===== src/rtl/cpsr_flags_unit.sv =====
// cpsr_flags_unit: architectural NZCV flag register with ALU/shifter merge,
// direct masked (MSR-style) writes and a small save/restore stack used on
// nested exception entry/return.
//
// Flag bit order everywhere is {C,N,V,Z}: [3]=C [2]=N [1]=V [0]=Z.
//
// Build option: define STACK_ERR_STICKY_EN to add the err_clr input and make
// stack_err sticky (set wins over clear). Without it, stack_err is a single
// cycle pulse per error event.
//
// Handshake: there is no valid/ready flow control here. save_en/restore_en
// are single-cycle requests acted on at the next rising edge; a request that
// cannot be honoured (push when full, pop when empty, or both at once) is
// dropped and reported through stack_err.

module cpsr_flags_unit #(
  parameter int         STACK_DEPTH = 4,
  parameter logic [3:0] RESET_FLAGS = 4'b0000
) (
  input  logic                           clk,
  input  logic                           reset,
  input  logic                           cond_pass,
  input  logic                           s_bit,
  input  logic                           op_logical,
  input  logic                           alu_n,
  input  logic                           alu_z,
  input  logic                           alu_c,
  input  logic                           alu_v,
  input  logic                           shift_c,
  input  logic                           msr_we,
  input  logic [3:0]                     msr_mask,
  input  logic [3:0]                     msr_data,
  input  logic                           save_en,
  input  logic                           restore_en,
`ifdef STACK_ERR_STICKY_EN
  input  logic                           err_clr,
`endif
  output logic [3:0]                     Flags,
  output logic [$clog2(STACK_DEPTH):0]   stack_level,
  output logic                           stack_full,
  output logic                           stack_empty,
  output logic                           stack_err,
  output logic                           flags_upd
);

  localparam int IW = $clog2(STACK_DEPTH);
  localparam int LW = IW + 1;
  localparam logic [LW-1:0] FULL_LVL = LW'(STACK_DEPTH);
  localparam logic [LW-1:0] ONE_LVL  = LW'(1);

  logic [3:0]    stack_mem [STACK_DEPTH];
  logic          push_req;
  logic          pop_req;
  logic          do_push;
  logic          do_pop;
  logic          err_evt;
  logic [IW-1:0] push_idx;
  logic [IW-1:0] pop_idx;
  logic [3:0]    flags_nxt;
  logic          flags_wr;

  // Occupancy decode comes straight from the registered level.
  assign stack_full  = (stack_level == FULL_LVL);
  assign stack_empty = (stack_level == '0);

  // The stack grows upward: entry [level] is the next free slot and
  // entry [level-1] is the top.
  assign push_idx = stack_level[IW-1:0];
  assign pop_idx  = IW'(stack_level - ONE_LVL);

  // Classify stack requests: a simultaneous save and restore cancels both.
  always_comb begin
    push_req = save_en & ~restore_en;
    pop_req  = restore_en & ~save_en;
    do_push  = push_req & ~stack_full;
    do_pop   = pop_req & ~stack_empty;
    err_evt  = (save_en & restore_en)
             | (push_req & stack_full)
             | (pop_req & stack_empty);
  end

  // Next flag value: a valid pop beats an MSR write, which beats an ALU update.
  always_comb begin
    flags_nxt = Flags;
    flags_wr  = 1'b0;
    if (do_pop) begin
      flags_nxt = stack_mem[pop_idx];
      flags_wr  = 1'b1;
    end else if (msr_we) begin
      flags_nxt = (msr_mask & msr_data) | (~msr_mask & Flags);
      flags_wr  = 1'b1;
    end else if (s_bit && cond_pass) begin
      if (op_logical) begin
        // Logical ops take carry from the shifter and leave V alone.
        flags_nxt = {shift_c, alu_n, Flags[1], alu_z};
      end else begin
        flags_nxt = {alu_c, alu_n, alu_v, alu_z};
      end
      flags_wr = 1'b1;
    end
  end

  // Flag register and its write-strobe echo.
  always_ff @(posedge clk) begin
    if (reset) begin
      Flags     <= RESET_FLAGS;
      flags_upd <= 1'b0;
    end else begin
      Flags     <= flags_nxt;
      flags_upd <= flags_wr;
    end
  end

  // Stack storage; a push captures the flags as they were before this edge.
  always_ff @(posedge clk) begin
    if (reset) begin
      for (int i = 0; i < STACK_DEPTH; i++) begin
        stack_mem[i] <= 4'b0000;
      end
    end else if (do_push) begin
      stack_mem[push_idx] <= Flags;
    end
  end

  // Stack occupancy counter.
  always_ff @(posedge clk) begin
    if (reset) begin
      stack_level <= '0;
    end else if (do_push) begin
      stack_level <= stack_level + ONE_LVL;
    end else if (do_pop) begin
      stack_level <= stack_level - ONE_LVL;
    end
  end

`ifdef STACK_ERR_STICKY_EN
  // Sticky error flag: a new error in the same cycle as err_clr keeps it set.
  always_ff @(posedge clk) begin
    if (reset) begin
      stack_err <= 1'b0;
    end else begin
      stack_err <= err_evt | (stack_err & ~err_clr);
    end
  end
`else
  // Error flag pulses for one cycle after each offending request.
  always_ff @(posedge clk) begin
    if (reset) begin
      stack_err <= 1'b0;
    end else begin
      stack_err <= err_evt;
    end
  end
`endif

endmodule


===== config.mk =====
export PLATFORM = asap7
export DESIGN_NAME = cpsr_flags_unit
export DESIGN_NICKNAME = d
export VERILOG_FILES = /design/src/rtl/cpsr_flags_unit.sv
export SDC_FILE = /design/constraint.sdc
export NUM_CORES = 1
export LEC_CHECK = 0
export ABC_AREA = 1
export ABC_CLOCK_PERIOD_IN_PS = 180
export BUFFER_PORTS_ARGS = -buffer_cell BUFx2_ASAP7_75t_R
export CAP_MARGIN = 20
export CORE_UTILIZATION = 51
export CORNER = BC
export CTS_CLUSTER_DIAMETER = 5
export DETAILED_ROUTE_END_ITERATION = 8
export MAX_ROUTING_LAYER = M5
export PLACE_DENSITY = 0.89
export SLEW_MARGIN = 15
export SYNTH_ARGS = -nofsm -noshare
export SYNTH_HDL_FRONTEND = slang
export SYNTH_SLANG_ARGS = --single-unit

===== constraint.sdc =====
# times in ps, capacitances in fF
create_clock -name clk -period 180 [get_ports clk]
set_input_delay 54 -clock clk [delete_from_list [all_inputs] [get_ports clk]]
set_output_delay 54 -clock clk [all_outputs]
set_load 3 [all_outputs]

Word level (Yosys, flattened, before mapping)
Memory sizes are Yosys's and may differ from the RTL's. Index checks and enable logic that the tools add are counted.

Bitwise logic cells: 17. Equality and inequality tests: 2. Reduce and logical (&&, ||, !) cells: 6. Multiplexer cells: 17. $add $sub $neg: 2.

Operator list (count): $mux W4 (5); $mux W1 (9); $and A4 B4 Y4 (2); $and A1 B1 Y1 (7); $mux W3 (2); $not A1 Y1 (4); $not A4 Y4 (1); $or A4 B4 Y4 (1); $reduce_or A4 Y1 (1); $add A3 B1 Y3 const B (1); $eq A3 B3 Y1 const B (1); $logic_not A3 Y1 (1); $ne A3 B1 Y1 const B (1); $reduce_bool A3 Y1 (1); $sub A3 B1 Y3 const B (1); $mux W2 (1); $or A1 B1 Y1 (2); $reduce_and A2 Y1 (1); $reduce_bool A2 Y1 (1); $logic_and A1 B1 Y1 (1).

Memory bits (writable): 16. Word-level logic and storage cells: 50. Flip-flop bits (word level): 9. Input port bits: 21. Memories kept: 1.

Memories: stack_mem (depth 4, bits a word 4, read ports 1, clocked after memory_dff 0, write ports 4, line 51) `logic [3:0] stack_mem [STACK_DEPTH];`.

Longest topological paths before layout
Gate-level depths: netlist of run 1.

Depth in word-level cells: 8. Gate-level depth with buffers: 7.

Least setup slack after synthesis of run 1
No wires, ideal clock.

Path kind: in2reg. Start: input port save_en. End: register stack_level[0]. Setup time: 15.2 ps. Stages on the path: 7. Slack: -2.2 ps. Arrival: 167.0 ps. Cells stage by stage: INVx1 -> NOR2x1 -> OAI21x1 -> INVx2 -> NOR2x2 -> XOR2x1 -> NOR2x1.

Longest elaborated chain between the ends: 4. Elaborated cells on any way between the ends: 7. Classes of those cells: 1 x mux; 5 x bitwise; 1 x reduce/logical.

Ends and longest elaborated chain: from (decl) (line 33) `input logic save_en,`; $not A1 Y1 (line 74) `pop_req = restore_en & ~save_en;`; $and A1 B1 Y1 (line 74); $and A1 B1 Y1 (line 76) `do_pop = pop_req & ~stack_empty;`; $reduce_bool A2 Y1 (no line); to (signal assigned) (line 130) `stack_level <= stack_level + ONE_LVL;`; to (signal assigned) (line 132) `stack_level <= stack_level - ONE_LVL;`; to (decl) (line 39) `output logic [$clog2(STACK_DEPTH):0] stack_level,`.

Several ways; a longest one is shown, not always the timed one. A chain may end at the register's enable or synchronous reset.

Worst setup path in the final report of run 1
Start: register stack_level[2]. End: output port stack_empty.

Longest elaborated chain between the ends: 1.

Ends and longest elaborated chain: $logic_not A3 Y1 (line 64) `assign stack_empty = (stack_level == '0);`; to (decl) (line 41) `output logic stack_empty,`.

No other way between the ends.

==> qor.txt, run 1 <==
Outcome: finished with violations
Failing checks: negative setup slack
Synth Register Bits: 25
Cells after synthesis: 192
Final hold slack: 27.5 ps
First-pass GRT wire length: 735 microns
Antenna-violating nets left: 0
Total power: 0.000719 W
Hold path cells: 3
Syn Nets: 213
Clock Latency Late Sink: 38 ps
Post-layout util: 72.8%
Vias: 1,817
Hold Path End: Flags[0]
Largest net degree at the start of global routing: 15
Post-route insts no fill: 308
CP Class: flop to primary output
Hpwl dp: 353 microns
Library cells used by synthesis: 23
Hold Path Class: primary input to flop
Placed Area: 27.6 sq um
Pwr dens: 23,000 nW/um^2
F_max: 5.17 GHz
Via-to-Cell Ratio: 5.90
Clk_skew: 3.18 ps
Post-synthesis sequential area ratio: 31.9%
Die ar.: 75.6 sq um
Slew margin rel.: 83.3%
Area Growth Syn to Fin: 37.1%
HP Start: msr_data[0]
Tot GR Track Use: 9.91%
Initial Util: 53.1%
Routed wire length: 513 microns
R2R Setup Slk: -11 ps
RR Endpoint: stack_mem[1][1]
CTS Sinks: 25
R2r worst-path depth: 7
Area occupied by multi-input gates: 14.0 sq um
Final worst path period share: 107%
CP startpoint kind: flop
Post-Place Cells: 284
Worst-case clock buffer depth: 2
Antenna Cells: 0
Root buf cell: BUFx2
Pleak: 21.6 nW
I/O Buffers: 31
TritonRoute pass-1 iters: 3
Yosys top cell area share: 31.9%
Design area: 31.3 sq um
WL M3: 263 microns
Routability Congestion: 0.553
Wl on M2: 190 microns
Core footprint: 43.0 sq um
Worst EP arrival: 139 ps
Drt drc: 0
Final Hold Viols: 0
Max_cap viols: 0
Crit Path Max Fanout: 4
M4 WL: 42 microns
Peak VDD IR: 6910 uV
Fill count: 196
Count of pins over their slew limit: 0
Vias in the first global route: 1,673
Synth area leaders: DFFHQNx1 (32%), NAND2x1 (14%), OAI21x1 (9.7%), NOR2x1 (8.0%), AOI21x1 (6.6%)
# rows: 24
Share of layout cells above drive strength 1: 39.6%
I/O pin cnt: 32
Synth area leader: DFFHQNx1
Grt ovf: 0
Clock transition at the registers of the reported paths: 33 ps
Crit path capture type: primary output
Syn Area/Cell: 0.119 sq um
Setup-failing EPs final: 18
Register area: 7.32 sq um
# nets final: 282
RSZ-0062 raised after global routing: yes
Least-Margin Pin Slew: 53.5 ps
First DRT Iteration DRCs: 23
Die W: 8.69 microns
Syn Std Cell Area: 22.8 sq um
H-tree Lvls: 1
CTS tree: built
DR WL/cell: 1.67 microns
Final worst slack: -13.3 ps
Worst reg2reg startpoint: stack_level[0]
Data required, critical path: 126 ps
Num CTS Buffers: 3
Die Y: 8.69 microns
Synth warnings: 1
Min cycle time layout: 193 ps
[cell type report]
type                       instances  share of cell area, %
timing repair buffer              68                   20.1
clock buffer                       4                   1.44
sequential                        25                   23.4
inverter                          37                   5.87
multi-input combinational        126                   44.7
tap                               48                   4.47
[kinds of logic after synthesis]
group                     after synthesis  synth area share (%)
and+or+nand+nor                        76                  31.8
xor gates and xnor gates                3                  2.17
buffers and inverters                  41                  9.38
DFF                                    25                  31.9
AOI/OAI and AO/OA                      47                  24.7
[metrics by stage]
stage / TNS, ps / worst slack, ps
6_report: -123 / -13.3
3_5_place_dp: -5.56 / -1.98
5_1_grt: -209 / -18.3
4_1_cts: -33.7 / -12.5
2_1_floorplan: 0 / 5.31
3_3_place_gp: 0 / 0.0515
[cell usage after synthesis]
cell type / number
NAND3x1: 5
NOR2x2: 3
INVx3: 2
XOR2x2: 2
OA211x2: 1
OR4x1: 2
AND2x2: 5
DFFHQNx1: 25
NOR2x1: 21
AND3x1: 3
BUFx6f: 2
AO21x1: 2
XOR2x1: 1
AOI22x1: 8
INVx2: 2
NAND2x1: 36
OAI22x1: 1
NAND2x2: 1
OA21x2: 3
BUFx2: 2
AOI21x1: 13
OAI21x1: 19
INVx1: 33
[repair_timing]
action                     in CTS  in global routing
setup endpoints to repair       5                 25
pin swaps                       2                  9
resized for setup              15                 28
setup buffers                   9                 11
hold buffers                    0                  0
[where the power goes]
group / internal [W] / switching [W]
Combinational: 0.000164 / 0.000182
Sequential: 0.000232 / 0.0000138
Clock: 0.0000607 / 0.0000673
Total: 0.000456 / 0.000263
[state kept, by name, summed over array words and instances (netlist names)]
register / cells
stack_mem: 16
flags_upd: 1
stack_level: 3
Flags: 4
stack_err: 1
[metal layers]
layer	track usage, %	vias to the layer above	part of all wire, %
M7	-	-	0
M6	-	0	0
M5	2.71	0	3.3
M4	1.40	21	8.2
M3	15.7	125	51
M2	17.0	934	37
M1	-	737	-
[critical path, cell delays in order, from the launching register on]
cell and delay, ps:
DFFHQNx2 58, NAND3x2 19, INVx1 8, BUFx3 15
[layout by cell type (no fill, tap or decap), types with 2 or more instances in the layout]
cell and instances:
AO21x1 2, AND3x1 3, INVx2 4, DFFHQNx1 23, BUFx6f 12, NAND2x2 4
INVx5 2, AOI21x1 13, INVx1 30, NAND2x1 33, XOR2x2 2, NOR2x1 18
OA21x2 3, AND2x4 2, BUFx3 29, NOR2x2 6, AND2x2 3, OR4x1 2
OAI21x1 19, AOI22x1 8, NAND3x1 4, DFFHQNx2 2, BUFx2 29
[how the worst max path moves through the flow]
stage	to	depth (start not counted)	slack [ps]	from
finish	stack_empty	3	-13	stack_level[2]
global route	stack_empty	3	-18	stack_level[2]
CTS	stack_empty	4	-13	stack_level[1]
detailed placement	stack_level[0]	8	-2	save_en
global placement	stack_mem[0][2]	8	0.05	save_en
floorplan	stack_level[0]	7	5	save_en
Power figures use the tool's default switching activity.
==> inputs of run 2 (changes only) <==
--- a/config.mk
+++ b/config.mk
@@ -7,14 +7,15 @@
 export LEC_CHECK = 0
 export ABC_AREA = 1
 export ABC_CLOCK_PERIOD_IN_PS = 180
-export BUFFER_PORTS_ARGS = -buffer_cell BUFx2_ASAP7_75t_R
 export CAP_MARGIN = 20
-export CORE_UTILIZATION = 51
+export CORE_UTILIZATION = 56
 export CORNER = BC
 export CTS_CLUSTER_DIAMETER = 5
 export DETAILED_ROUTE_END_ITERATION = 8
+export DONT_BUFFER_PORTS = 1
 export MAX_ROUTING_LAYER = M5
-export PLACE_DENSITY = 0.89
+export PLACE_DENSITY = 0.77
+export SKIP_CTS_REPAIR_TIMING = 1
 export SLEW_MARGIN = 15
 export SYNTH_ARGS = -nofsm -noshare
 export SYNTH_HDL_FRONTEND = slang
==> qor.txt, run 2 (synthesized netlist as in run 1, its figures left out) <==
Worst-case clock buffer depth: 2 (unchanged)
Hold Path Class: primary input to flop (unchanged)
Design area: 26.3 sq um (was 31.3 sq um)
CTS Sinks: 25 (unchanged)
Antenna Cells: 0 (unchanged)
Top flop regs: stack_mem: 16 flops, Flags: 4 flops, stack_level: 3 flops (unchanged)
Final worst slack: -4.08 ps (was -13.3 ps)
Final worst path period share: 102% (was 107%)
Vias in the first global route: 1,558 (was 1,673)
Vias: 1,556 (was 1,817)
Via-to-Cell Ratio: 6.10 (was 5.90)
Initial Util: 58.2% (was 53.1%)
Commonest non-fill, non-tap cells in the layout: NAND2x1 (36), INVx1 (31), DFFHQNx1 (23) (was NAND2x1 (33), INVx1 (30), BUFx2 (29), BUFx3 (29), DFFHQNx1 (23))
Routed wire length: 398 microns (was 513 microns)
Most common cell after layout, fill and taps aside: NAND2x1 (unchanged)
I/O pin cnt: 32 (unchanged)
Clock Latency Late Sink: 37 ps (was 38 ps)
Final Hold Viols: 0 (unchanged)
Clock power share: 20.4% (was 17.8%)
Tot GR Track Use: 9.63% (was 9.91%)
Area Growth Syn to Fin: 15.3% (was 37.1%)
Failing checks: negative setup slack (unchanged)
Max_cap viols: 0 (unchanged)
DR WL/cell: 1.56 microns (was 1.67 microns)
CP startpoint kind: flop (unchanged)
Setup-failing EPs final: 2 (was 18)
Pint: 0.000392 W (was 0.000456 W)
RSZ-0062 raised after global routing: yes (unchanged)
Crit Path Max Fanout: 3 (was 4)
TritonRoute pass-1 iters: 2 (was 3)
Switching Share: 36.7% (was 36.6%)
Post-layout util: 67.1% (was 72.8%)
Die ar.: 70.3 sq um (was 75.6 sq um)
Slew margin rel.: 83.0% (was 83.3%)
Crit path capture type: primary output (unchanged)
Clock transition at the registers of the reported paths: 31 ps (was 33 ps)
Core footprint: 39.2 sq um (was 43.0 sq um)
First DRT Iteration DRCs: 29 (was 23)
Min cycle time layout: 184 ps (was 193 ps)
Fill count: 201 (was 196)
Hpwl dp: 329 microns (was 353 microns)
Pwr dens: 23,500 nW/um^2 (was 23,000 nW/um^2)
# rows: 23 (was 24)
Antenna-violating nets left: 0 (unchanged)
Placed Area: 24.6 sq um (was 27.6 sq um)
H-tree Lvls: 1 (unchanged)
Die W: 8.39 microns (was 8.69 microns)
Post-route insts no fill: 255 (was 308)
Count of pins over their slew limit: 0 (unchanged)
Pleak: 17.0 nW (was 21.6 nW)
Peak VDD IR: 8820 uV (was 6910 uV)
First-pass GRT wire length: 660 microns (was 735 microns)
# nets final: 231 (was 282)
CTS tree: built (unchanged)
Num CTS Buffers: 3 (unchanged)
Die Y: 8.39 microns (was 8.69 microns)
Logic pwr share: 40.3% (was 48.1%)
Sequential share of power: 39.3% (was 34.1%)
Outcome: finished with violations (unchanged)
Drt drc: 0 (unchanged)
Worst EP arrival: 130 ps (was 139 ps)
Clk_skew: 2.68 ps (was 3.18 ps)
Register with the most flip-flops: stack_mem (unchanged)
Post-Place Cells: 244 (was 284)
CP Class: flop to primary output (unchanged)
Data required, critical path: 126 ps (about the same)
Psw: 0.000227 W (was 0.000263 W)
Least-Margin Pin Slew: 54.5 ps (was 53.5 ps)
Routability Congestion: 0.627 (was 0.553)
F_max: 5.43 GHz (was 5.17 GHz)
Largest net degree at the start of global routing: 15 (unchanged)
Max reg flops: 16 (unchanged)
Share of layout cells above drive strength 1: 21.5% (was 39.6%)
Grt ovf: 0 (unchanged)
Root buf cell: BUFx2 (unchanged)
I/O Buffers: 0 (was 31)
-- run 2: cell count changes in the layout (fill, tap and decap cells not counted), sizes merged --
cell / change
BUF: -51
-- run 2: power by group through the flow --
stage	clock [W]	sequential [W]	combinational [W]
floorplan	0	0.000245	0.000192
global placement	0	0.000251	0.000210
detailed placement	0	0.000252	0.000212
CTS	0.000128	0.000243	0.000214
global route	0.000132	0.000244	0.000258
finish	0.000126	0.000243	0.000249
-- run 2: cell type report --
class | count | area, sq um | area share (%)
clock buffers | 4 | 0.452 | 1.72
inverters | 37 | 1.81 | 6.87
multi-input cells | 126 | 13.6 | 51.7
flip-flops and latches | 25 | 7.32 | 27.8
well taps | 46 | 1.34 | 5.09
repair buffers | 17 | 1.81 | 6.87
-- run 2: critical path: stages (launching register included) --
cell and delay, ps:
DFFHQNx2 58, NAND2x2 17, NOR2x1 18
-- run 2: path summary, 6_finish.rpt --
kind / endpoint / slack (ps) / depth (start not counted) / startpoint
max: stack_full / -4 / 2 / stack_level[1]
min: Flags[3] / 8 / 1 / reset
max reg2reg: stack_mem[2][1] / 0.8 / 6 / stack_level[1]
min reg2reg: stack_mem[3][0] / 50 / 3 / stack_mem[3][0]
-- run 2: through the flow --
| step | TNS [ps] | hold WS [ps] | worst slack, ps | power, W |
|---|---|---|---|---|
| after floorplan | 0 | 44.5 | 5.31 | 0.000437 |
| after detailed placement | 0 | 48.3 | 2.55 | 0.000464 |
| after global placement | 0 | 47.6 | 5.94 | 0.000461 |
| after global routing | -25.2 | 6.88 | -7.19 | 0.000633 |
| final | -7.59 | 8.09 | -4.08 | 0.000619 |
| after CTS | -29.9 | 7.35 | -19.3 | 0.000584 |
-- run 2: routing by layer --
metal,up-vias,routed length [microns],share of wire [%],global-route usage [%]
M3,77,199,50,16.1
M7,-,0,0,-
M2,829,152,38,15.3
M4,15,32,8.0,2.64
M6,0,0,0,-
M1,635,-,-,-
M5,0,14,3.5,1.58
==> inputs of run 3 (changes only) <==
--- a/config.mk
+++ b/config.mk
@@ -14,7 +14,7 @@
 export DETAILED_ROUTE_END_ITERATION = 8
 export DONT_BUFFER_PORTS = 1
 export MAX_ROUTING_LAYER = M5
-export PLACE_DENSITY = 0.77
+export PLACE_DENSITY = 0.86
 export SKIP_CTS_REPAIR_TIMING = 1
 export SLEW_MARGIN = 15
 export SYNTH_ARGS = -nofsm -noshare
==> qor.txt, run 3 (synthesized netlist as in run 1, its figures left out) <==
Max reg flops: 16 (unchanged)
Psw: 0.000225 W (was 0.000227 W)
Routability Congestion: 0.627 (about the same)
CTS Sinks: 25 (unchanged)
Die W: 8.39 microns (unchanged)
Outcome: finished with violations (unchanged)
CP cell instances: BUFx3 -> NAND3x2 -> INVx2 (was NAND2x2 -> NOR2x1)
Placed Area: 24.6 sq um (unchanged)
Final Hold Viols: 0 (unchanged)
Vias in the first global route: 1,479 (was 1,558)
Failing checks: negative setup slack (unchanged)
Wl on M2: 147 microns (was 152 microns)
CP peak stage delay: 42 ps (was 58 ps)
Min cycle time layout: 184 ps (about the same)
Root buf cell: BUFx2 (unchanged)
Least-Margin Pin Slew: 71.5 ps (was 54.5 ps)
Pre-CTS setup slack: 2.31 ps (was 2.55 ps)
Area Growth Syn to Fin: 13.0% (was 15.3%)
Final worst slack: -4.08 ps (about the same)
CP Class: flop to primary output (unchanged)
Share of layout cells above drive strength 1: 20.8% (was 21.5%)
Largest net degree at the start of global routing: 15 (unchanged)
I/O pin cnt: 32 (unchanged)
Slew margin rel.: 77.7% (was 83.0%)
Sequential share of power: 39.8% (was 39.3%)
Top flop regs: stack_mem: 16 flops, Flags: 4 flops, stack_level: 3 flops (unchanged)
Worst path slowest cell: DFFHQNx1 (was DFFHQNx2)
DR WL/cell: 1.59 microns (was 1.56 microns)
Clock Latency Late Sink: 37 ps (about the same)
Switching Share: 37.2% (was 36.7%)
M4 WL: 33 microns (was 32 microns)
Routed wire length: 402 microns (was 398 microns)
# rows: 23 (unchanged)
Die Y: 8.39 microns (unchanged)
Core footprint: 39.2 sq um (unchanged)
Setup-failing EPs final: 3 (was 2)
Final setup TNS: -9.17 ps (was -7.59 ps)
Crit path capture type: primary output (unchanged)
Peak VDD IR: 9720 uV (was 8820 uV)
Initial Util: 58.2% (unchanged)
Num CTS Buffers: 3 (unchanged)
Antenna-violating nets left: 0 (unchanged)
CP startpoint kind: flop (unchanged)
Worst EP arrival: 130 ps (about the same)
I/O Buffers: 0 (unchanged)
Hold Path Class: primary input to flop (unchanged)
First DRT Iteration DRCs: 31 (was 29)
Crit Path Max Fanout: 5 (was 3)
H-tree Lvls: 1 (unchanged)
Top Family by Delay on Critical Path: flip-flops (unchanged)
Final hold slack: 7.26 ps (was 8.09 ps)
Max_cap viols: 0 (unchanged)
TritonRoute pass-1 iters: 2 (unchanged)
Pint: 0.000381 W (was 0.000392 W)
F_max: 5.43 GHz (about the same)
Vias: 1,523 (was 1,556)
Total power: 0.000606 W (was 0.000619 W)
First-pass GRT wire length: 640 microns (was 660 microns)
Commonest non-fill, non-tap cells in the layout: NAND2x1 (36), INVx1 (31), DFFHQNx1 (24) (was NAND2x1 (36), INVx1 (31), DFFHQNx1 (23))
Pleak: 16.3 nW (was 17.0 nW)
Fill count: 201 (unchanged)
Clk_skew: 3.10 ps (was 2.68 ps)
Via-to-Cell Ratio: 6.02 (was 6.10)
Register with the most flip-flops: stack_mem (unchanged)
Logic pwr share: 39.3% (was 40.3%)
Drt drc: 0 (unchanged)
Final worst path period share: 102% (about the same)
Design area: 25.8 sq um (was 26.3 sq um)
Data required, critical path: 126 ps (about the same)
Count of pins over their slew limit: 0 (unchanged)
Clock power share: 20.8% (was 20.4%)
Worst Path Buf+Inv: 2 (was 0)
Grt ovf: 0 (unchanged)
Die ar.: 70.3 sq um (unchanged)
Pwr dens: 23,500 nW/um^2 (about the same)
# nets final: 229 (was 231)
Clock transition at the registers of the reported paths: 31 ps (about the same)
CTS tree: built (unchanged)
RSZ-0062 raised after global routing: yes (unchanged)
Worst-case clock buffer depth: 2 (unchanged)
Antenna Cells: 0 (unchanged)
Tot GR Track Use: 9.35% (was 9.63%)
Hpwl dp: 317 microns (was 329 microns)
WL M3: 204 microns (was 199 microns)
Most common cell after layout, fill and taps aside: NAND2x1 (unchanged)
run 3: routing by layer:
metal | GRT usage [%] | up-vias | share of wire, %
M1 | - | 631 | -
M2 | 16.0 | 787 | 37
M3 | 14.8 | 89 | 51
M4 | 1.68 | 16 | 8.2
M5 | 2.33 | 0 | 4.2
M6 | - | 0 | 0
M7 | - | - | 0
run 3: worst paths after layout:
path | startpoint | end | slack, ps | cells after the start
worst min register to register | Flags[1] | stack_mem[1][1] | 49 | 2
worst max register to register | stack_level[0] | stack_mem[3][3] | 6 | 5
worst max-delay path | stack_level[0] | stack_empty | -4 | 3
worst min-delay path | reset | stack_level[2] | 7 | 1
run 3: area by class of cell:
class / instances / area (sq um) / area share [%]
sequential: 25 / 7.30 / 28.3
inverter: 37 / 1.74 / 6.72
multi-input combinational: 126 / 13.6 / 52.7
clock buffer: 4 / 0.452 / 1.75
tap: 46 / 1.34 / 5.20
timing repair buffer: 15 / 1.37 / 5.31
run 3: per-stage QoR:
stage                     utilization, %  instances
after floorplan                        -        192
after global placement              62.8        244
after detailed placement            62.8        244
after CTS                           64.0        248
after global routing                65.8        253
final                               65.8        253
run 3: power by group through the flow:
stage	registers, W	clock network [W]	logic [W]
floorplan	0.000245	0	0.000192
global placement	0.000250	0	0.000210
detailed placement	0.000251	0	0.000213
CTS	0.000242	0.000125	0.000214
global route	0.000242	0.000132	0.000247
finish	0.000241	0.000126	0.000238
run 3: worst reg2reg max path, stage delays in order (launching register included):
cell	delay (ps)
DFFHQNx1	43
BUFx3	21
NOR2x1	32
AOI21x1	42
NAND2x1	16
OAI21x1	8
